<file path="config.mk">
export PLATFORM = asap7
export DESIGN_NAME = stage_sequencer_flat
export DESIGN_NICKNAME = d
export VERILOG_FILES = /design/src/rtl/stage_sequencer_if.sv /design/src/rtl/stage_sequencer.sv /design/src/flat_wrapper.sv
export SDC_FILE = /design/constraint.sdc
export NUM_CORES = 1
export LEC_CHECK = 0
export CAP_MARGIN = 20
export CELL_PAD_IN_SITES_DETAIL_PLACEMENT = 1
export CELL_PAD_IN_SITES_GLOBAL_PLACEMENT = 1
export CORE_UTILIZATION = 50
export CORNER = WC
export CTS_CLUSTER_DIAMETER = 50
export DETAILED_ROUTE_END_ITERATION = 8
export DONT_BUFFER_PORTS = 1
export GPL_ROUTABILITY_DRIVEN = 0
export PLACE_DENSITY = 0.91
export SLEW_MARGIN = 15
export SYNTH_ARGS = -nofsm -noshare
export SYNTH_HDL_FRONTEND = slang
export SYNTH_SLANG_ARGS = --single-unit
export TNS_END_PERCENT = 50
</file>
<file path="constraint.sdc">
# times in ps, capacitances in fF
create_clock -name clk_i -period 506 [get_ports clk_i]
set_input_delay 50.6 -clock clk_i [delete_from_list [all_inputs] [get_ports clk_i]]
set_output_delay 50.6 -clock clk_i [all_outputs]
set_load 0.5 [all_outputs]
</file>
<file path="src/rtl/stage_sequencer_if.sv">
// Control bundle between the stage sequencer and the RV32I stage modules.
// Signals:
//   run_i, halt_i         : run/halt control levels into the sequencer
//   fetch_ready_i         : instruction word valid
//   mem_req_i, mem_ready_i: data memory request (sampled in EXEC) / completion
//   *_en_o                : one-hot stage enables
//   state_o, busy_o       : current state and busy indication
//   retire_o              : one-cycle retire pulse
//   err_timeout_o         : sticky memory-timeout flag
//   instr_cnt_o           : retired instruction count
//   cycle_cnt_o, stall_cnt_o : performance counters, present with SEQ_PERF_CNT_EN
// master modport: sequencer side. slave modport: core/stage side.
interface stage_sequencer_if #(
  parameter int unsigned CNT_W = 32
);
  logic             run_i;
  logic             halt_i;
  logic             fetch_ready_i;
  logic             mem_req_i;
  logic             mem_ready_i;
  logic             fetch_en_o;
  logic             decode_en_o;
  logic             execute_en_o;
  logic             memory_en_o;
  logic             writeback_en_o;
  logic [2:0]       state_o;
  logic             busy_o;
  logic             retire_o;
  logic             err_timeout_o;
  logic [CNT_W-1:0] instr_cnt_o;
`ifdef SEQ_PERF_CNT_EN
  logic [CNT_W-1:0] cycle_cnt_o;
  logic [CNT_W-1:0] stall_cnt_o;
`endif

  modport master (
    input  run_i, halt_i, fetch_ready_i, mem_req_i, mem_ready_i,
    output fetch_en_o, decode_en_o, execute_en_o, memory_en_o, writeback_en_o,
    output state_o, busy_o, retire_o, err_timeout_o, instr_cnt_o
`ifdef SEQ_PERF_CNT_EN
    , output cycle_cnt_o, stall_cnt_o
`endif
  );

  modport slave (
    output run_i, halt_i, fetch_ready_i, mem_req_i, mem_ready_i,
    input  fetch_en_o, decode_en_o, execute_en_o, memory_en_o, writeback_en_o,
    input  state_o, busy_o, retire_o, err_timeout_o, instr_cnt_o
`ifdef SEQ_PERF_CNT_EN
    , input cycle_cnt_o, stall_cnt_o
`endif
  );
endinterface

</file>
<file path="src/rtl/stage_sequencer.sv">
// Multi-cycle phase sequencer for the RV32I core: walks each instruction
// through FETCH, DECODE, EXEC, MEM, WB, drives one-hot stage enables, stretches
// MEM until data memory is ready (bounded by MEM_TIMEOUT), handles run/halt and
// counts retired instructions.
// Ports:
//   clk_i    : core clock, rising edge
//   reset_ni : asynchronous active-low reset (release assumed synchronised upstream)
//   seq_if   : stage_sequencer_if.master control bundle
// Optional feature: define SEQ_PERF_CNT_EN to add cycle_cnt_o / stall_cnt_o.
// Every output is a flop; enables/busy/retire are registered from the
// next-state decode so they line up with state_o.
module stage_sequencer #(
  parameter int unsigned MEM_TIMEOUT = 15,
  parameter int unsigned CNT_W       = 32
) (
  input  logic              clk_i,
  input  logic              reset_ni,
  stage_sequencer_if.master seq_if
);

  localparam int unsigned WAIT_W = 8;
  localparam int unsigned EN_W   = 5;

  typedef enum logic [2:0] {
    ST_IDLE   = 3'd0,
    ST_FETCH  = 3'd1,
    ST_DECODE = 3'd2,
    ST_EXEC   = 3'd3,
    ST_MEM    = 3'd4,
    ST_WB     = 3'd5,
    ST_HALT   = 3'd6
  } state_e;

  // Plain vector so the unused encoding 7 is representable and recoverable.
  logic [2:0]        state_q;
  state_e            state_d;
  logic              halt_pend_q, halt_pend_d;
  logic              mem_req_q, mem_req_d;
  logic [WAIT_W-1:0] wait_cnt_q, wait_cnt_d;
  logic              err_q, err_d;
  logic [CNT_W-1:0]  instr_cnt_q, instr_cnt_d;
  logic [EN_W-1:0]   en_q, en_d;
  logic              busy_q, busy_d;
  logic              retire_q, retire_d;

  // State and status registers.
  always_ff @(posedge clk_i or negedge reset_ni) begin
    if (!reset_ni) begin
      state_q     <= ST_IDLE;
      halt_pend_q <= 1'b0;
      mem_req_q   <= 1'b0;
      wait_cnt_q  <= '0;
      err_q       <= 1'b0;
      instr_cnt_q <= '0;
      en_q        <= '0;
      busy_q      <= 1'b0;
      retire_q    <= 1'b0;
    end else begin
      state_q     <= state_d;
      halt_pend_q <= halt_pend_d;
      mem_req_q   <= mem_req_d;
      wait_cnt_q  <= wait_cnt_d;
      err_q       <= err_d;
      instr_cnt_q <= instr_cnt_d;
      en_q        <= en_d;
      busy_q      <= busy_d;
      retire_q    <= retire_d;
    end
  end

  // Next-state logic and registered-output decode.
  always_comb begin
    state_d     = ST_IDLE;
    halt_pend_d = halt_pend_q;
    mem_req_d   = mem_req_q;
    wait_cnt_d  = wait_cnt_q;
    err_d       = err_q;
    instr_cnt_d = instr_cnt_q;
    en_d        = '0;
    busy_d      = 1'b0;
    retire_d    = 1'b0;

    case (state_q)
      ST_IDLE: begin
        if (seq_if.halt_i)     state_d = ST_HALT;
        else if (seq_if.run_i) state_d = ST_FETCH;
        else                   state_d = ST_IDLE;
      end
      ST_FETCH:  state_d = seq_if.fetch_ready_i ? ST_DECODE : ST_FETCH;
      ST_DECODE: state_d = ST_EXEC;
      ST_EXEC: begin
        state_d    = ST_MEM;
        mem_req_d  = seq_if.mem_req_i;
        wait_cnt_d = '0;
      end
      ST_MEM: begin
        // Ready wins over a timeout reached in the same cycle.
        if (!mem_req_q || seq_if.mem_ready_i) begin
          state_d = ST_WB;
        end else begin
          wait_cnt_d = wait_cnt_q + WAIT_W'(1);
          if (wait_cnt_d == WAIT_W'(MEM_TIMEOUT)) begin
            state_d = ST_HALT;
            err_d   = 1'b1;
          end else begin
            state_d = ST_MEM;
          end
        end
      end
      ST_WB: begin
        if (halt_pend_q || seq_if.halt_i) state_d = ST_HALT;
        else if (seq_if.run_i)            state_d = ST_FETCH;
        else                              state_d = ST_IDLE;
      end
      ST_HALT: state_d = ST_HALT;
      default: state_d = ST_IDLE;
    endcase

    // A halt seen mid-instruction is deferred until WB.
    if (seq_if.halt_i && (state_q == ST_FETCH || state_q == ST_DECODE ||
                          state_q == ST_EXEC  || state_q == ST_MEM)) begin
      halt_pend_d = 1'b1;
    end

    // Count on WB entry so instr_cnt_o and retire_o update together.
    if (state_d == ST_WB) begin
      instr_cnt_d = instr_cnt_q + CNT_W'(1);
    end

    case (state_d)
      ST_FETCH:  en_d = 5'b00001;
      ST_DECODE: en_d = 5'b00010;
      ST_EXEC:   en_d = 5'b00100;
      ST_MEM:    en_d = 5'b01000;
      ST_WB:     en_d = 5'b10000;
      default:   en_d = '0;
    endcase
    busy_d   = (en_d != '0);
    retire_d = (state_d == ST_WB);
  end

  assign seq_if.fetch_en_o     = en_q[0];
  assign seq_if.decode_en_o    = en_q[1];
  assign seq_if.execute_en_o   = en_q[2];
  assign seq_if.memory_en_o    = en_q[3];
  assign seq_if.writeback_en_o = en_q[4];
  assign seq_if.state_o        = state_q;
  assign seq_if.busy_o         = busy_q;
  assign seq_if.retire_o       = retire_q;
  assign seq_if.err_timeout_o  = err_q;
  assign seq_if.instr_cnt_o    = instr_cnt_q;

`ifdef SEQ_PERF_CNT_EN
  logic [CNT_W-1:0] cycle_cnt_q, cycle_cnt_d;
  logic [CNT_W-1:0] stall_cnt_q, stall_cnt_d;

  // Busy-cycle and stall-cycle counters.
  always_comb begin
    cycle_cnt_d = cycle_cnt_q;
    stall_cnt_d = stall_cnt_q;
    if (busy_q) cycle_cnt_d = cycle_cnt_q + CNT_W'(1);
    if ((state_q == ST_FETCH && !seq_if.fetch_ready_i) ||
        (state_q == ST_MEM && mem_req_q && !seq_if.mem_ready_i)) begin
      stall_cnt_d = stall_cnt_q + CNT_W'(1);
    end
  end

  always_ff @(posedge clk_i or negedge reset_ni) begin
    if (!reset_ni) begin
      cycle_cnt_q <= '0;
      stall_cnt_q <= '0;
    end else begin
      cycle_cnt_q <= cycle_cnt_d;
      stall_cnt_q <= stall_cnt_d;
    end
  end

  assign seq_if.cycle_cnt_o = cycle_cnt_q;
  assign seq_if.stall_cnt_o = stall_cnt_q;
`endif

endmodule
</file>
<file path="src/flat_wrapper.sv">
// flat-port wrapper written by rule: the top's interface ports become plain ports
module stage_sequencer_flat 
#(
  parameter int unsigned MEM_TIMEOUT = 15,
  parameter int unsigned CNT_W       = 32
)
  (clk_i, reset_ni, seq_if_run_i, seq_if_halt_i, seq_if_fetch_ready_i, seq_if_mem_req_i, seq_if_mem_ready_i, seq_if_fetch_en_o, seq_if_decode_en_o, seq_if_execute_en_o, seq_if_memory_en_o, seq_if_writeback_en_o, seq_if_state_o, seq_if_busy_o, seq_if_retire_o, seq_if_err_timeout_o, seq_if_instr_cnt_o);
  stage_sequencer_if #(.CNT_W(CNT_W)) seq_if_i ();
  input  logic clk_i;
  input  logic reset_ni;
  input wire logic [$bits(seq_if_i.run_i)-1:0] seq_if_run_i;
  input wire logic [$bits(seq_if_i.halt_i)-1:0] seq_if_halt_i;
  input wire logic [$bits(seq_if_i.fetch_ready_i)-1:0] seq_if_fetch_ready_i;
  input wire logic [$bits(seq_if_i.mem_req_i)-1:0] seq_if_mem_req_i;
  input wire logic [$bits(seq_if_i.mem_ready_i)-1:0] seq_if_mem_ready_i;
  output wire logic [$bits(seq_if_i.fetch_en_o)-1:0] seq_if_fetch_en_o;
  output wire logic [$bits(seq_if_i.decode_en_o)-1:0] seq_if_decode_en_o;
  output wire logic [$bits(seq_if_i.execute_en_o)-1:0] seq_if_execute_en_o;
  output wire logic [$bits(seq_if_i.memory_en_o)-1:0] seq_if_memory_en_o;
  output wire logic [$bits(seq_if_i.writeback_en_o)-1:0] seq_if_writeback_en_o;
  output wire logic [$bits(seq_if_i.state_o)-1:0] seq_if_state_o;
  output wire logic [$bits(seq_if_i.busy_o)-1:0] seq_if_busy_o;
  output wire logic [$bits(seq_if_i.retire_o)-1:0] seq_if_retire_o;
  output wire logic [$bits(seq_if_i.err_timeout_o)-1:0] seq_if_err_timeout_o;
  output wire logic [$bits(seq_if_i.instr_cnt_o)-1:0] seq_if_instr_cnt_o;
  assign seq_if_i.run_i = seq_if_run_i;
  assign seq_if_i.halt_i = seq_if_halt_i;
  assign seq_if_i.fetch_ready_i = seq_if_fetch_ready_i;
  assign seq_if_i.mem_req_i = seq_if_mem_req_i;
  assign seq_if_i.mem_ready_i = seq_if_mem_ready_i;
  assign seq_if_fetch_en_o = seq_if_i.fetch_en_o;
  assign seq_if_decode_en_o = seq_if_i.decode_en_o;
  assign seq_if_execute_en_o = seq_if_i.execute_en_o;
  assign seq_if_memory_en_o = seq_if_i.memory_en_o;
  assign seq_if_writeback_en_o = seq_if_i.writeback_en_o;
  assign seq_if_state_o = seq_if_i.state_o;
  assign seq_if_busy_o = seq_if_i.busy_o;
  assign seq_if_retire_o = seq_if_i.retire_o;
  assign seq_if_err_timeout_o = seq_if_i.err_timeout_o;
  assign seq_if_instr_cnt_o = seq_if_i.instr_cnt_o;
  stage_sequencer #(.MEM_TIMEOUT(MEM_TIMEOUT), .CNT_W(CNT_W)) u_core (.clk_i(clk_i), .reset_ni(reset_ni), .seq_if(seq_if_i));
endmodule
</file>
<file path="asap7_excerpts/config.mk">
# Some lines of asap7/config.mk
# A value set with ?= is a default, which the design's own settings replace.
export DONT_USE_CELLS          = *x1p*_ASAP7* *xp*_ASAP7*
export DONT_USE_CELLS          += SDF* ICG*
export PLACE_DENSITY ?= 0.60
export MIN_ROUTING_LAYER       ?= M2
export MIN_CLK_ROUTING_LAYER   ?= M4
export MAX_ROUTING_LAYER       ?= M7
</file>
<file path="asap7_excerpts/tech.lef">
# Some lines of asap7/lef/asap7_tech_1x_201209.lef
LAYER M1
  TYPE ROUTING ;
  DIRECTION VERTICAL ;
  PITCH 0.036 ;
  WIDTH 0.018 ;
END M1
LAYER M2
  TYPE ROUTING ;
  DIRECTION HORIZONTAL ;
  WIDTH 0.018 ;
  PITCH 0.045 0.036 ;
END M2
LAYER M3
  TYPE ROUTING ;
  DIRECTION VERTICAL ;
  PITCH 0.036 ;
  WIDTH 0.018 ;
END M3
LAYER M4
  TYPE ROUTING ;
  DIRECTION HORIZONTAL ;
  PITCH 0.048 ;
  WIDTH 0.024 ;
END M4
LAYER M5
  TYPE ROUTING ;
  DIRECTION VERTICAL ;
  PITCH 0.048 ;
  WIDTH 0.024 ;
END M5
LAYER M6
  TYPE ROUTING ;
  DIRECTION HORIZONTAL ;
  PITCH 0.064 ;
  WIDTH 0.032 ;
END M6
LAYER M7
  TYPE ROUTING ;
  DIRECTION VERTICAL ;
  PITCH 0.064 ;
  WIDTH 0.032 ;
  TYPE ROUTING ;
  DIRECTION VERTICAL ;
END M7
# Some lines of asap7/lef/asap7sc7p5t_28_R_1x_220121a.lef
SITE asap7sc7p5t
  CLASS CORE ;
  SIZE 0.054 BY 0.270 ;
END asap7sc7p5t
</file>
<file path="asap7_excerpts/setRC.tcl">
# Some lines of asap7/setRC.tcl
# kohm/um and fF/um, for estimates until the routed wires are extracted.
set_layer_rc -layer M2 -resistance 4.62311E-02 -capacitance 1.84542E-01
set_layer_rc -layer M3 -resistance 3.63251E-02 -capacitance 1.53955E-01
set_layer_rc -layer M4 -resistance 2.03083E-02 -capacitance 1.89434E-01
set_layer_rc -layer M5 -resistance 1.93005E-02 -capacitance 1.71593E-01
set_layer_rc -layer M6 -resistance 1.18619E-02 -capacitance 1.76146E-01
set_layer_rc -layer M7 -resistance 1.25311E-02 -capacitance 1.47030E-01
set_wire_rc -signal -resistance 3.23151E-02 -capacitance 1.73323E-01
set_wire_rc -clock -resistance 5.13971E-02 -capacitance 1.44549E-01
</file>
<file path="asap7_excerpts/cells.lib">
/* An excerpt, not the whole library; the values are those that the flow read. Cells: for some kinds
   of gate, the type with the most total area after synthesis of run 1. It also covers part of the
   worst setup path after synthesis of run 1. Some of that path's arcs have their delay table, in
   full. Where several tables fit an arc's edges, the slowest sets its delay; tables that set no
   delay on this path are left out. The other tables are samples, cut to their first index points.
   All files have the units and conditions of the first. Other cells, attributes and tables are
   omitted. */
/* asap7/lib/NLDM/asap7sc7p5t_INVBUF_RVT_SS_nldm_220122.lib.gz */
library (asap7sc7p5t_INVBUF_RVT_SS_nldm_211120) {
  delay_model : table_lookup;
  capacitive_load_unit (1,ff);
  leakage_power_unit : "1pW";
  time_unit : "1ps";
  voltage_unit : "1V";
  nom_temperature : 100;
  nom_voltage : 0.63;
  operating_conditions (PVT_0P63V_100C) {
    process : 1;
    temperature : 100;
    voltage : 0.63;
  }
  cell (INVx1_ASAP7_75t_R) {
    area : 0.04374;
    leakage_power () {
      value : 707.158;
    }
    pin (Y) {
      direction : output;
      function : "!A";
    }
    pin (A) {
      direction : input;
      capacitance : 0.578766;
    }
  }
}
/* asap7/lib/NLDM/asap7sc7p5t_SEQ_RVT_SS_nldm_220123.lib */
library (asap7sc7p5t_SEQ_RVT_SS_nldm_220123) {
  power_lut_template (passive_power_template_7x1) {
    variable_1 : input_transition_time;
  }
  cell (DFFASRHQNx1_ASAP7_75t_R) {
    area : 0.37908;
    leakage_power () {
      value : 4004.39;
    }
    pin (QN) {
      direction : output;
      function : "IQN";
    }
    pin (CLK) {
      direction : input;
      capacitance : 0.433982;
      internal_power () {
        when : "(!D * !RESETN * !SETN * !QN)";
        rise_power (passive_power_template_7x1) {
          index_1 ("5, 10");
          values ( \
            "0.212268, 0.210696" \
          );
        }
      }
    }
    pin (D) {
      direction : input;
      capacitance : 0.527811;
    }
    pin (RESETN) {
      direction : input;
      capacitance : 0.704025;
    }
    pin (SETN) {
      direction : input;
      capacitance : 1.02641;
    }
    ff (IQN,IQNN) {
      clear : "!SETN";
      clocked_on : "CLK";
      next_state : "!D";
      preset : "!RESETN";
    }
  }
}
/* asap7/lib/NLDM/asap7sc7p5t_SIMPLE_RVT_SS_nldm_211120.lib.gz */
library (asap7sc7p5t_SIMPLE_RVT_SS_nldm_211120) {
  lu_table_template (delay_template_7x7_x1) {
    variable_1 : input_net_transition;
    variable_2 : total_output_net_capacitance;
  }
  power_lut_template (power_template_7x7_x1) {
    variable_1 : input_transition_time;
    variable_2 : total_output_net_capacitance;
  }
  cell (OR3x1_ASAP7_75t_R) {
    area : 0.08748;
    leakage_power () {
      value : 1201.74;
    }
    pin (Y) {
      direction : output;
      function : "(A) + (B) + (C)";
    }
    pin (A) {
      direction : input;
      capacitance : 0.549179;
    }
    pin (B) {
      direction : input;
      capacitance : 0.510903;
    }
    pin (C) {
      direction : input;
      capacitance : 0.511424;
    }
  }
  cell (OR5x2_ASAP7_75t_R) {
    area : 0.13122;
    pin (Y) {
      direction : output;
      function : "(A) + (B) + (C) + (D) + (E)";
      timing () {
        related_pin : "D";
        timing_sense : positive_unate;
        timing_type : combinational;
        cell_fall (delay_template_7x7_x1) {
          index_1 ("5, 10, 20, 40, 80, 160, 320");
          index_2 ("1.44, 2.88, 5.76, 11.52, 23.04, 46.08, 92.16");
          values ( \
            "85.4688, 93.5867, 106.211, 126.066, 158.811, 217.523, 330.113", \
            "86.6821, 94.8134, 107.386, 127.276, 160.079, 218.74, 331.315", \
            "88.6876, 96.8144, 109.426, 129.215, 162.089, 220.744, 333.31", \
            "91.9698, 100.117, 112.712, 132.496, 165.384, 224.076, 336.602", \
            "97.7525, 105.874, 118.489, 138.252, 171.129, 229.793, 342.385", \
            "106.543, 115.04, 127.752, 147.893, 180.928, 239.758, 352.234", \
            "118.947, 127.742, 141.188, 161.925, 195.939, 255.293, 368.268" \
          );
        }
      }
    }
    pin (A) {
      direction : input;
      capacitance : 0.482378;
    }
    pin (B) {
      direction : input;
      capacitance : 0.432073;
    }
    pin (C) {
      direction : input;
      capacitance : 0.430421;
    }
    pin (D) {
      direction : input;
      capacitance : 0.432765;
    }
    pin (E) {
      direction : input;
      capacitance : 0.470521;
    }
  }
  cell (XNOR2x1_ASAP7_75t_R) {
    area : 0.17496;
    pin (Y) {
      direction : output;
      function : "(A * B) + (!A * !B)";
      timing () {
        related_pin : "B";
        timing_sense : negative_unate;
        timing_type : combinational;
        when : "!A";
        cell_rise (delay_template_7x7_x1) {
          index_1 ("5, 10, 20, 40, 80, 160, 320");
          index_2 ("0.72, 1.44, 2.88, 5.76, 11.52, 23.04, 46.08");
          values ( \
            "14.7388, 19.4558, 28.696, 46.9936, 83.4656, 156.255, 301.836", \
            "16.0648, 20.7886, 30.0846, 48.3892, 84.8596, 157.716, 303.252", \
            "18.6137, 23.3377, 32.6307, 50.9485, 87.4187, 160.209, 305.742", \
            "22.6811, 28.1263, 37.6479, 56.0862, 92.6473, 165.381, 310.882", \
            "28.1517, 34.8393, 46.4189, 66.2079, 102.768, 175.481, 321.024", \
            "35.5473, 43.8451, 58.4673, 82.4853, 123.197, 195.044, 341.561", \
            "45.4114, 56.3098, 74.9241, 105.14, 154.272, 236.759, 383.023" \
          );
        }
      }
    }
    pin (A) {
      direction : input;
      capacitance : 1.3931;
    }
    pin (B) {
      direction : input;
      capacitance : 1.40192;
    }
  }
  cell (XNOR2x2_ASAP7_75t_R) {
    area : 0.16038;
    leakage_power () {
      value : 3279.96;
    }
    pin (Y) {
      direction : output;
      function : "(A * B) + (!A * !B)";
      internal_power () {
        related_pin : "B";
        when : "!A";
        rise_power (power_template_7x7_x1) {
          index_1 ("5, 10");
          index_2 ("1.44, 2.88");
          values ( \
            "0.379542, 0.384957", \
            "0.376069, 0.38137" \
          );
        }
      }
    }
    pin (A) {
      direction : input;
      capacitance : 0.902191;
    }
    pin (B) {
      direction : input;
      capacitance : 0.858791;
    }
  }
}
</file>
-- Word level (Yosys, flattened, before mapping)
Index checks and enable logic that the tools add are counted.
- input port bits: 7
- flip-flop bits (word level): 53
- bitwise operators: 1
- reduce and logical (&&, ||, !) cells: 12
- equal/unequal tests: 13
- add/sub/neg operators: 2
- muxes and demuxes: 10
- operator list (kind ; count):
    adder 32 x 1 -> 32 bit, second input constant ; 1
    case mux 5 bit (5 select lines) ; 1
    case mux 3 bit (7 select lines) ; 1
    case mux 8 bit (2 select lines) ; 1
    == test 3 bit, second input constant ; 5
    == test 3 x 2 -> 1 bit, second input constant ; 4
    two-way mux 3 bit ; 3
    adder 8 x 1 -> 8 bit, second input constant ; 1
    == test 8 x 4 -> 1 bit, second input constant ; 1
    two-way mux 8 bit ; 1
    == test 3 x 1 -> 1 bit, second input constant ; 2
    logical OR 1 bit ; 5
    nonzero test 5 bit ; 1
    two-way mux 2 bit ; 2
    zero test 3 bit ; 1
    AND reduction 3 bit ; 1
    inequality test 2 bit, second input constant ; 1
    AND reduction 2 bit ; 1
    nonzero test 2 bit ; 1
    logical AND 1 bit ; 1
    zero test 1 bit ; 1
    two-way mux 1 bit ; 1
    NOT 1 bit ; 1

-- Depth between registers and ports, before layout
Gate-level depths: netlist of run 1.
- depth in word-level cells: 8
- depth in mapped cells: 8

-- Worst setup path before layout of run 1
OpenSTA, ideal clock, no wires.
- kind: register to register
- start: reg u_core.instr_cnt_q[5] (netlist: u_core.seq_if.instr_cnt_o[5])
- end: reg u_core.instr_cnt_q[29] (netlist: u_core.seq_if.instr_cnt_o[29])
- path buffers: 0
- required time: 468.9 ps
- arrival time: 419.1 ps
- cell stages (with the launch flop): 6
- slack: 49.8 ps
- path through: DFFASRHQNx1 OR4x2 OR4x1 OR5x2 OR3x1 XNOR2x1
- longest elaborated chain between the ends: 1
- RTL lines (element ; line ; source):
    from (decl) ; stage_sequencer.sv:41 ; logic [CNT_W-1:0] instr_cnt_q, instr_cnt_d;
    from (signal assigned) ; stage_sequencer.sv:64 ; instr_cnt_q <= instr_cnt_d;
    adder 32 x 1 -> 32 bit ; stage_sequencer.sv:127 ; instr_cnt_d = instr_cnt_q + CNT_W'(1);
No other way between the ends.
A chain may end at the register's enable or synchronous reset.

-- Final worst setup path of run 1
- start: reg u_core.instr_cnt_q[0] (netlist: u_core.seq_if.instr_cnt_o[0])
- end: reg u_core.instr_cnt_q[7] (netlist: u_core.seq_if.instr_cnt_o[7])
The elaborated chain is that of the path after synthesis.

-- Cells and area after synthesis of run 1, for the excerpt's cell types
- cells by type (cell ; count ; area (µm²)):
    DFFASRHQNx1 ; 52 ; 19.712
    XNOR2x2 ; 24 ; 3.849
    INVx1 ; 47 ; 2.056
    OR3x1 ; 21 ; 1.837
    XNOR2x1 ; 3 ; 0.525
    OR5x2 ; 1 ; 0.131
    other types (21) ; 118 ; 11.577
    total ; 266 ; 39.687

-- Slew, load and delay along the worst setup path after synthesis of run 1
OpenSTA, ideal clock, no wires.
- kind: register to register
- launch clock arrival: 0.0 ps
- arcs (cell ; arc ; edge in and out ; input transition (ps) ; fanout ; load capacitance (fF) ; arc delay (ps) ; arrival at the output (ps)):
    DFFASRHQNx1 ; CLK to QN ; rise to fall ; 0.0 ; 4 ; 2.50 ; 98.3 ; 98.3
    OR4x2 ; B to Y ; fall to fall ; 56.1 ; 5 ; 2.88 ; 84.7 ; 183.0
    OR4x1 ; C to Y ; fall to fall ; 36.2 ; 3 ; 1.43 ; 67.7 ; 250.7
    OR5x2 ; D to Y ; fall to fall ; 31.0 ; 3 ; 2.24 ; 95.0 ; 345.7
    OR3x1 ; C to Y ; fall to fall ; 37.4 ; 1 ; 1.40 ; 54.7 ; 400.5
    XNOR2x1 ; B to Y ; fall to rise ; 26.6 ; 1 ; 0.53 ; 18.6 ; 419.1
- arrival time: 419.1 ps
- required time: 468.9 ps
- slack: 49.8 ps

==> impl_metrics.env, run 1 <==
export IMPL_route_detailed_vias_per_inst=6.29
export IMPL_clkSlewWorstSetupHoldPaths_ps=72
export IMPL_worst_r2r_startpoint="u_core.seq_if.instr_cnt_o[0]$_DFFE_PN0P_"
export IMPL_crit_path_cell_trace="OR4x1, OR4x1, BUFx2, OR3x1, OR2x2, XNOR2x2"
export IMPL_synth_comb_area_leader="simple AND/OR/NAND/NOR gates"
export IMPL_post_synth_instance_area_sq_um=39.7
export IMPL_reg2regPathDepth=6
export IMPL_maxClockFrequency_ghz=2.05
export IMPL_finalNonFillerCells=401
export IMPL_max_slew_worst_pin_slew_ps=132
export IMPL_tritoncts_clock_tree="built"
export IMPL_grt_total_usage_pct=8.05
export IMPL_drt_pre_antenna_iters=3
export IMPL_setup_worst_path_start_class="flop"
export IMPL_summed_area_of_non_filler_cells_in_the_final_layout_sq_um=45.5
export IMPL_power_ir_vdd_worst_mv=1.81
export IMPL_cts_hold_buffers=9
export IMPL_min_delay_path_class="in -> reg"
export IMPL_h_tree_depth=2
export IMPL_period_needed_ps=487
export IMPL_final_hold_violating_endpoints=0
export IMPL_layout_area_overhead_vs_synth_pct=14.8
export IMPL_power_per_cell_area_mw_per_mm2=6150
export IMPL_syn_avg_cell_area_sq_um=0.149
export IMPL_cts_buffers=5
export IMPL_m4WireLength_um=63
export IMPL_synth_top_cells_by_area="DFFASRHQNx1_ASAP7_75t_R, XNOR2x2_ASAP7_75t_R, INVx1_ASAP7_75t_R"
export IMPL_holdWs_ps=4.94
export IMPL_clock_sinks=52
export IMPL_design_die_area_sq_um=119
export IMPL_cts_repair_timing_setup_buffer_count=0
export IMPL_floorplan_core_area_sq_um=76.5
export IMPL_fin_ws_ps=18.6
export IMPL_final_setup_viol_count=0
export IMPL_timing_hold_worst_start="seq_if_run_i"
export IMPL_largest_net_degree_at_the_start_of_global_routing=53
export IMPL_grt_pass1_wl_mm=1.24
export IMPL_finalSetupTns_ps=0
export IMPL_synth_compound_area_share_pct=10.4
export IMPL_wl_m3_um=411
export IMPL_critical_path_buf_inv_count=1
export IMPL_clock_tree_buffer_depth=2
export IMPL_critPathTopFamily="simple AND/OR/NAND/NOR gates"
export IMPL_timing_critical_path_slowest_cell_delay_ps=115
export IMPL_detail_route_wirelength_um=748
export IMPL_synthXorXnorAreaFrac_pct=11.0
export IMPL_antenna_violating_nets_post_route=0
export IMPL_finish_net_count=343
export IMPL_yosysWarnings=1
export IMPL_critical_path_most_common_cell="OR4x1_ASAP7_75t_R"
export IMPL_placementRows=32
export IMPL_slowest_stage="DFFASRHQNx1_ASAP7_75t_R"
export IMPL_buffer_ports_inserted=0
export IMPL_postSynthRegisterBits=52
export IMPL_power_leakage_uw=0.376
export IMPL_share_of_synthesized_cell_area_in_and_or_nand_and_nor_gates_pct=21.6
export IMPL_rsz_0062_raised_after_global_routing="no"
export IMPL_synth_cells=266
export IMPL_netlist_area_leader_share_pct=49.7
export IMPL_commonest_cells_after_routing_fill_and_taps_aside="DFFASRHQNx1_ASAP7_75t_R, TIEHIx1_ASAP7_75t_R, INVx1_ASAP7_75t_R"
export IMPL_num_antenna_cells=0
export IMPL_die_y_um=10.9
export IMPL_cts_root_buffer="BUFx2_ASAP7_75t_R"
export IMPL_worst_r2r_setup_slack_ps=19
export IMPL_placement_setup_worst_slack_ps=23.9
export IMPL_die_x_um=10.9
export IMPL_synth_top_cell_by_area="DFFASRHQNx1_ASAP7_75t_R"
export IMPL_detailedRoute_firstIterationViolations=17
export IMPL_critical_path_required_ps=576
export IMPL_critPathArrivalTime_ps=557
export IMPL_critical_path_class="reg -> reg"
export IMPL_worst_setup_path_end_kind="flop"
export IMPL_overflow=0
export IMPL_whs_endpoint="u_core.seq_if.state_o[0]$_DFF_PN0_"
export IMPL_synth_yosys_seq_area_share_pct=49.7
export IMPL_start_util_pct=51.9
export IMPL_numPlacedInstances=384
export IMPL_final_min_period_over_clock_period_pct=96.3
export IMPL_adder_and_majority_cell_fraction_of_the_synthesized_area_pct=0
export IMPL_maxCapViolations=0
export IMPL_via_count_of_the_first_global_routing_pass=2542
export IMPL_outcome="finished, final reports clean"
export IMPL_floorplan_io_pins=50
export IMPL_finClkSkew_ps=10.2
export IMPL_drive_gt1_share_pct=26.1
export IMPL_dr_total_vias=2522
export IMPL_postPlaceCellArea_sq_um=44.0
export IMPL_worst_hold_path_num_cells=4
export IMPL_finalMaxSlewViolations=0
export IMPL_slew_headroom_pct=58.7
export IMPL_routed_wire_length_per_instance_um=1.87
export IMPL_worst_r2r_endpoint="u_core.seq_if.instr_cnt_o[7]$_DFFE_PN0P_"
export IMPL_critPathMaxFanout=9
export IMPL_dpl_hpwl_um=584
export IMPL_final_fill_count=535
export IMPL_post_synthesis_cell_type_count=27
export IMPL_wl_m2_um=248
export IMPL_clkLatencyLatePin_ps=87
export IMPL_route_detailed_drc=0
per-layer routing:
metal / GRT usage (%) / vias to the layer above / part of all wire (%)
M1: - / 952 / -
M3: 18.5 / 130 / 55
M4: 3.34 / 33 / 8.4
M5: 1.88 / 0 / 3.2
M7: 0 / - / 0
M6: 0 / 0 / 0
M2: 15.1 / 1407 / 33
cell usage after synthesis:
master / instances
AOI21x1_ASAP7_75t_R: 1
AO211x2_ASAP7_75t_R: 1
AND4x1_ASAP7_75t_R: 4
OR2x2_ASAP7_75t_R: 7
AND2x2_ASAP7_75t_R: 9
OR4x2_ASAP7_75t_R: 3
OR2x4_ASAP7_75t_R: 2
AO21x1_ASAP7_75t_R: 11
OR5x2_ASAP7_75t_R: 1
TIEHIx1_ASAP7_75t_R: 1
INVx2_ASAP7_75t_R: 1
DFFASRHQNx1_ASAP7_75t_R: 52
OR4x1_ASAP7_75t_R: 16
NAND2x1_ASAP7_75t_R: 11
XNOR2x1_ASAP7_75t_R: 3
AOI211x1_ASAP7_75t_R: 2
OAI21x1_ASAP7_75t_R: 12
OR5x1_ASAP7_75t_R: 5
INVx1_ASAP7_75t_R: 47
BUFx3_ASAP7_75t_R: 1
BUFx2_ASAP7_75t_R: 9
XNOR2x2_ASAP7_75t_R: 24
OA21x2_ASAP7_75t_R: 8
OA211x2_ASAP7_75t_R: 2
NOR2x1_ASAP7_75t_R: 8
AND3x1_ASAP7_75t_R: 4
OR3x1_ASAP7_75t_R: 21
final cells by class:
cell class                 instances  area [sq um]  area share [%]
inverter                          48          2.11            4.64
multi-input combinational        155          17.1            37.5
timing repair buffer              22          1.81            3.97
clock inverter                     1        0.0875           0.192
sequential                        52          19.7            43.3
tie                               52          2.27            4.99
tap                               64          1.87            4.10
clock buffer                       7         0.612            1.34
worst register-to-register path, delay by kind of cell, from the launching register on:
family	cells	stage delay [ps]
and+or+nand+nor	4	251
buffers and inverters	1	63
DFF	1	115
xor gates and xnor gates	1	43
worst max path at each step:
stage,start,endpoint,slack (ps),depth (start not counted)
after floorplan,u_core.seq_if.instr_cnt_o[5]$_DFFE_PN0P_,u_core.seq_if.instr_cnt_o[29]$_DFFE_PN0P_,50,5
after global placement,u_core.seq_if.instr_cnt_o[0]$_DFFE_PN0P_,u_core.seq_if.instr_cnt_o[7]$_DFFE_PN0P_,30,6
after detailed placement,u_core.seq_if.instr_cnt_o[0]$_DFFE_PN0P_,u_core.seq_if.instr_cnt_o[7]$_DFFE_PN0P_,24,6
after CTS,u_core.seq_if.instr_cnt_o[0]$_DFFE_PN0P_,u_core.seq_if.instr_cnt_o[7]$_DFFE_PN0P_,19,6
after global routing,u_core.seq_if.instr_cnt_o[0]$_DFFE_PN0P_,u_core.seq_if.instr_cnt_o[7]$_DFFE_PN0P_,4,6
final,u_core.seq_if.instr_cnt_o[0]$_DFFE_PN0P_,u_core.seq_if.instr_cnt_o[7]$_DFFE_PN0P_,19,6
per-stage QoR:
stage                     power (uW)  utilization (%)
final                            280             59.5
after floorplan                  218                -
after global placement           230             57.5
after global routing             292             59.5
after CTS                        281             59.5
after detailed placement         233             57.5
power by group:
part           switching (uW)  leakage, uW  internal (uW)
Sequential               14.3        0.124            107
Combinational            60.3        0.241           52.5
Clock                    29.6       0.0104           15.6
logic make-up (layout without fill, tap and decap cells):
family / count (synthesis) / after routing
buffers and inverters: 58 / 78
other: 1 / 52
xor gates and xnor gates: 27 / 27
AOI/OAI and AO/OA: 37 / 37
and+or+nand+nor: 91 / 91
DFF: 52 / 52
flip-flops by register name, indices dropped and copies added (netlist names):
register                     count
u_core.halt_pend_q               1
u_core.wait_cnt_q                8
u_core.seq_if.instr_cnt_o       32
u_core.en_q                      5
u_core.seq_if.busy_o             1
u_core.seq_if.state_o            3
u_core.mem_req_q                 1
u_core.seq_if.err_timeout_o      1
No activity file was read; power rests on OpenSTA's default activity.
==> inputs of run 2 (changes only) <==
--- a/config.mk
+++ b/config.mk
@@ -5,16 +5,13 @@
 export SDC_FILE = /design/constraint.sdc
 export NUM_CORES = 1
 export LEC_CHECK = 0
-export CAP_MARGIN = 20
-export CELL_PAD_IN_SITES_DETAIL_PLACEMENT = 1
-export CELL_PAD_IN_SITES_GLOBAL_PLACEMENT = 1
-export CORE_UTILIZATION = 50
+export CORE_UTILIZATION = 63
 export CORNER = WC
 export CTS_CLUSTER_DIAMETER = 50
 export DETAILED_ROUTE_END_ITERATION = 8
 export DONT_BUFFER_PORTS = 1
 export GPL_ROUTABILITY_DRIVEN = 0
-export PLACE_DENSITY = 0.91
+export PLACE_DENSITY = 0.92
 export SLEW_MARGIN = 15
 export SYNTH_ARGS = -nofsm -noshare
 export SYNTH_HDL_FRONTEND = slang
==> impl_metrics.env, run 2 (synthesis results as in run 1) <==
export IMPL_outcome="finished, final reports clean"
export IMPL_slew_headroom_pct=57.9
export IMPL_num_antenna_cells=0
export IMPL_largest_register_ff_count=32
export IMPL_clock_sinks=52
export IMPL_reg2regPathDepth=6
export IMPL_power_ir_vdd_worst_mv=1.78
export IMPL_design_die_area_sq_um=98.7
export IMPL_final_setup_viol_count=0
export IMPL_die_x_um=9.94
export IMPL_top_signal_layer_used="M5"
export IMPL_detail_route_wirelength_um=688
export IMPL_clkLatencyLatePin_ps=86
export IMPL_final_hold_violating_endpoints=0
export IMPL_clkSlewWorstSetupHoldPaths_ps=65
export IMPL_detailedRoute_firstIterationViolations=86
export IMPL_min_delay_path_class="in -> reg"
export IMPL_critPathMaxFanout=10
export IMPL_grt_total_usage_pct=8.80
export IMPL_rsz_0062_raised_after_global_routing="no"
export IMPL_floorplan_io_pins=50
export IMPL_floorplan_core_area_sq_um=61.7
export IMPL_critical_path_class="reg -> reg"
export IMPL_overflow=0
export IMPL_m4WireLength_um=80
export IMPL_grt_pass1_wl_mm=1.12
export IMPL_antenna_violating_nets_post_route=0
export IMPL_cts_root_buffer="BUFx2_ASAP7_75t_R"
export IMPL_via_count_of_the_first_global_routing_pass=2449
export IMPL_max_slew_worst_pin_slew_ps=135
export IMPL_finalSetupTns_ps=0
export IMPL_timing_hold_worst_start="seq_if_fetch_ready_i"
export IMPL_worst_setup_path_end_kind="flop"
export IMPL_cts_repair_timing_setup_buffer_count=0
export IMPL_power_uw=271
export IMPL_clock_tree_buffer_depth=2
export IMPL_wl_m2_um=203
export IMPL_drive_gt1_share_pct=25.4
export IMPL_worst_hold_path_num_cells=3
export IMPL_setup_worst_path_start_class="flop"
export IMPL_tritoncts_clock_tree="built"
export IMPL_maxCapViolations=0
export IMPL_finalMaxSlewViolations=0
export IMPL_placementRows=29
export IMPL_drt_pre_antenna_iters=5
export IMPL_finish_net_count=342
export IMPL_maxClockFrequency_ghz=2.06
export IMPL_cts_buffers=5
export IMPL_finClkSkew_ps=10.4
export IMPL_final_fill_count=302
export IMPL_die_y_um=9.94
export IMPL_dpl_hpwl_um=530
export IMPL_layout_area_overhead_vs_synth_pct=13.5
export IMPL_route_detailed_vias_per_inst=6.55
export IMPL_h_tree_depth=2
export IMPL_commonest_cells_after_routing_fill_and_taps_aside="DFFASRHQNx1_ASAP7_75t_R, TIEHIx1_ASAP7_75t_R, INVx1_ASAP7_75t_R"
export IMPL_worst_r2r_startpoint="u_core.seq_if.instr_cnt_o[0]$_DFFE_PN0P_"
export IMPL_power_per_cell_area_mw_per_mm2=6020
export IMPL_start_util_pct=64.3
export IMPL_critical_path_required_ps=572
export IMPL_wl_m3_um=373
export IMPL_dr_total_vias=2568
export IMPL_final_min_period_over_clock_period_pct=96.0
export IMPL_route_detailed_drc=0
export IMPL_critical_path_startpoint="u_core.seq_if.instr_cnt_o[0]$_DFFE_PN0P_"
export IMPL_critPathArrivalTime_ps=552
export IMPL_period_needed_ps=486
export IMPL_largest_net_degree_at_the_start_of_global_routing=53
export IMPL_buffer_ports_inserted=0
export IMPL_power_leakage_uw=0.370
export IMPL_routed_wire_length_per_instance_um=1.76
[run 2: cell count changes in the layout (fill, tap and decap cells not counted), sizes merged]
cell / previous run / this run
BUF: 29 / 26
[run 2: worst max-delay path, stage by stage (launching register included)]
cell and delay [ps]:
DFFASRHQNx1_ASAP7_75t_R 113, OR4x1_ASAP7_75t_R 71, OR4x1_ASAP7_75t_R 82, BUFx2_ASAP7_75t_R 62
OR3x1_ASAP7_75t_R 57, OR2x2_ASAP7_75t_R 39, XNOR2x2_ASAP7_75t_R 42
[run 2: what timing repair did]
item / in CTS / in global routing
endpoints found under the setup margin: 0 / 0
hold endpoints to repair: 59 / 0
hold buffers: 9 / 0
[run 2: power breakdown]
group	leakage [uW]	switching, uW	internal (uW)	total, uW
clock	0.00578	27.6	8.71	36.3
combinational	0.240	60.1	52.5	113
sequential	0.124	14.6	107	122
[run 2: layout make-up]
cell class              count  area, sq um  area share, %
clock buffers               5        0.365          0.809
clock inverters             1       0.0729          0.162
inverters                  48         2.11           4.69
multi-input cells         155         17.1           37.9
flip-flops and latches     52         19.7           43.8
well taps                  58         1.69           3.76
tie cells                  52         2.27           5.05
repair buffers             21         1.74           3.85
[run 2: path summary, 6_finish.rpt]
kind / endpoint / slack, ps
max: u_core.seq_if.instr_cnt_o[7]$_DFFE_PN0P_ / 20
min: u_core.seq_if.state_o[0]$_DFF_PN0_ / 4
max reg2reg: u_core.seq_if.instr_cnt_o[7]$_DFFE_PN0P_ / 20
min reg2reg: u_core.seq_if.err_timeout_o$_DFFE_PN0P_ / 83
max in group asynchronous: u_core.wait_cnt_q[0]$_DFFE_PN0P_ / 441
min in group asynchronous: u_core.seq_if.instr_cnt_o[27]$_DFFE_PN0P_ / 11
[run 2: metal layers]
layer | up-vias | global-route usage, %
M1 | 948 | -
M2 | 1394 | 16.8
M3 | 189 | 19.6
M4 | 37 | 3.56
M5 | 0 | 2.89
M6 | 0 | 0
M7 | - | 0
[run 2: per-stage QoR]
stage / cell area, sq um / hold WS, ps / utilization [%] / worst slack [ps] / cells
floorplan: 41.9 / 22.4 / - / 49.8 / 317
global placement: 43.7 / 24.0 / 70.9 / 33.9 / 377
detailed placement: 43.7 / 23.9 / 70.9 / 24.5 / 377
CTS: 45.0 / 2.79 / 73.0 / 20.7 / 392
global route: 45.0 / 1.17 / 73.0 / 7.87 / 392
finish: 45.0 / 4.21 / 73.0 / 20.3 / 392
==> inputs of run 3 (changes only) <==
--- a/config.mk
+++ b/config.mk
@@ -5,13 +5,13 @@
 export SDC_FILE = /design/constraint.sdc
 export NUM_CORES = 1
 export LEC_CHECK = 0
-export CORE_UTILIZATION = 63
+export CORE_UTILIZATION = 30
 export CORNER = WC
 export CTS_CLUSTER_DIAMETER = 50
 export DETAILED_ROUTE_END_ITERATION = 8
 export DONT_BUFFER_PORTS = 1
 export GPL_ROUTABILITY_DRIVEN = 0
-export PLACE_DENSITY = 0.92
+export PLACE_DENSITY = 0.57
 export SLEW_MARGIN = 15
 export SYNTH_ARGS = -nofsm -noshare
 export SYNTH_HDL_FRONTEND = slang
==> impl_metrics.env, run 3 (synthesis results as in run 1) <==
export IMPL_summed_area_of_non_filler_cells_in_the_final_layout_sq_um=46.5
export IMPL_worst_r2r_endpoint="u_core.seq_if.instr_cnt_o[7]$_DFFE_PN0P_"
export IMPL_placementRows=42
export IMPL_num_antenna_cells=0
export IMPL_tritoncts_clock_tree="built"
export IMPL_die_x_um=13.5
export IMPL_routed_wire_length_per_instance_um=1.75
export IMPL_grt_pass1_wl_mm=1.16
export IMPL_overflow=0
export IMPL_detailedRoute_firstIterationViolations=51
export IMPL_outcome="finished, final reports clean"
export IMPL_cts_root_buffer="BUFx4_ASAP7_75t_R"
export IMPL_grt_total_usage_pct=5.02
export IMPL_floorplan_io_pins=50
export IMPL_antenna_violating_nets_post_route=0
export IMPL_die_y_um=13.5
export IMPL_critical_path_class="reg -> reg"
export IMPL_power_leakage_uw=0.382
export IMPL_critPathArrivalTime_ps=550
export IMPL_start_util_pct=30.6
export IMPL_power_per_cell_area_mw_per_mm2=6140
export IMPL_fin_ws_ps=21.3
export IMPL_placement_setup_worst_slack_ps=23.4
export IMPL_maxCapViolations=0
export IMPL_clkLatencyLatePin_ps=87
export IMPL_rsz_0062_raised_after_global_routing="no"
export IMPL_min_delay_path_class="in -> async"
export IMPL_finish_net_count=346
export IMPL_clock_tree_buffer_depth=2
export IMPL_setup_worst_path_start_class="flop"
export IMPL_route_detailed_drc=0
export IMPL_layout_area_overhead_vs_synth_pct=17.1
export IMPL_critical_path_startpoint="u_core.seq_if.instr_cnt_o[0]$_DFFE_PN0P_"
export IMPL_worst_setup_path_end_kind="flop"
export IMPL_holdWs_ps=2.89
export IMPL_commonest_cells_after_routing_fill_and_taps_aside="DFFASRHQNx1_ASAP7_75t_R, TIEHIx1_ASAP7_75t_R, INVx1_ASAP7_75t_R"
export IMPL_design_die_area_sq_um=182
export IMPL_max_slew_worst_pin_slew_ps=132
export IMPL_power_ir_vdd_worst_mv=1.86
export IMPL_clock_sinks=52
export IMPL_share_comb_of_total_power_pct=39.3
export IMPL_clock_power_share_pct=18.0
export IMPL_period_needed_ps=485
export IMPL_switching_component_of_the_power_uw=103
export IMPL_finalMaxSlewViolations=0
export IMPL_postPlaceCellArea_sq_um=44.6
export IMPL_critical_path_required_ps=571
export IMPL_reg2regPathDepth=6
export IMPL_final_min_period_over_clock_period_pct=95.8
export IMPL_dr_total_vias=2573
export IMPL_worst_r2r_setup_slack_ps=21
export IMPL_drive_gt1_share_pct=26.8
export IMPL_final_setup_viol_count=0
export IMPL_final_hold_violating_endpoints=0
export IMPL_finalSetupTns_ps=0
export IMPL_finClkSkew_ps=7.22
export IMPL_floorplan_core_area_sq_um=130
export IMPL_largest_register_ff_count=32
export IMPL_share_of_power_burned_in_registers_pct=42.7
export IMPL_cts_buffers=5
export IMPL_clkSlewWorstSetupHoldPaths_ps=45
export IMPL_h_tree_depth=2
export IMPL_dpl_hpwl_um=558
export IMPL_switching_share_pct=36.2
export IMPL_final_fill_count=621
export IMPL_via_count_of_the_first_global_routing_pass=2392
export IMPL_detail_route_wirelength_um=744
export IMPL_slew_headroom_pct=58.7
export IMPL_maxClockFrequency_ghz=2.06
export IMPL_critPathMaxFanout=11
export IMPL_drt_pre_antenna_iters=2
export IMPL_largest_net_degree_at_the_start_of_global_routing=39
export IMPL_p_int_uw=182
export IMPL_buffer_ports_inserted=0
export IMPL_worst_r2r_startpoint="u_core.seq_if.instr_cnt_o[0]$_DFFE_PN0P_"
export IMPL_route_detailed_vias_per_inst=6.07
## run 3: changes by cell type in the layout (fill, tap and decap cells not counted)
cell	previous run	this run
BUFx4_ASAP7_75t_R	0	5
BUFx6f_ASAP7_75t_R	0	1
INVx3_ASAP7_75t_R	1	0
INVx4_ASAP7_75t_R	0	1
## run 3: area by class of cell
| type | instances | area (sq um) | area share (%) |
|---|---|---|---|
| timing repair buffer | 25 | 2.00 | 4.30 |
| multi-input combinational | 155 | 17.1 | 36.7 |
| clock inverter | 1 | 0.0875 | 0.188 |
| tie | 52 | 2.27 | 4.89 |
| tap | 84 | 2.45 | 5.27 |
| clock buffer | 7 | 0.758 | 1.63 |
| inverter | 48 | 2.11 | 4.55 |
| sequential | 52 | 19.7 | 42.4 |
## run 3: metrics by stage
stage / total power, uW / std cells / util, %
floorplan: 218 / 317 / -
global placement: 233 / 405 / 34.4
detailed placement: 233 / 405 / 34.4
CTS: 288 / 423 / 35.7
global route: 299 / 424 / 35.8
finish: 285 / 424 / 35.8
## run 3: per-layer routing
metal  wire length (um)  part of all wire [%]  GRT usage (%)  vias to the layer above
M1                    -                     -              -                      958
M2                  277                    37           10.5                     1447
M3                  360                    48           9.93                      135
M4                   83                    11           2.96                       33
M5                   23                   3.1           1.27                        0
M6                    0                     0              0                        0
M7                    0                     0              0                        -
## run 3: what timing repair did
action | CTS | global route
hold endpoints to repair | 56 | 1
hold buffers | 10 | 1
setup buffers | 0 | 0
## run 3: critical path, cell delays in order, from the launching register on
cell	delay (ps)
DFFASRHQNx1_ASAP7_75t_R	108
OR4x1_ASAP7_75t_R	69
OR4x1_ASAP7_75t_R	81
BUFx2_ASAP7_75t_R	62
OR3x1_ASAP7_75t_R	58
OR2x2_ASAP7_75t_R	39
XNOR2x2_ASAP7_75t_R	42
## run 3: worst max path at each step
stage	to	slack, ps	depth (start not counted)
2_1_floorplan	u_core.seq_if.instr_cnt_o[29]$_DFFE_PN0P_	50	5
3_3_place_gp	u_core.seq_if.instr_cnt_o[7]$_DFFE_PN0P_	35	6
3_5_place_dp	u_core.seq_if.instr_cnt_o[7]$_DFFE_PN0P_	23	6
4_1_cts	u_core.seq_if.instr_cnt_o[7]$_DFFE_PN0P_	23	6
5_1_grt	u_core.seq_if.instr_cnt_o[7]$_DFFE_PN0P_	10	6
6_report	u_core.seq_if.instr_cnt_o[7]$_DFFE_PN0P_	21	6
## run 3: power groups by stage
stage | sequential (uW) | combinational [uW] | clock (uW)
floorplan | 123 | 94.8 | 0
global placement | 124 | 109 | 0
detailed placement | 124 | 109 | 0
CTS | 122 | 114 | 52.7
global route | 123 | 120 | 55.6
finish | 122 | 112 | 51.4
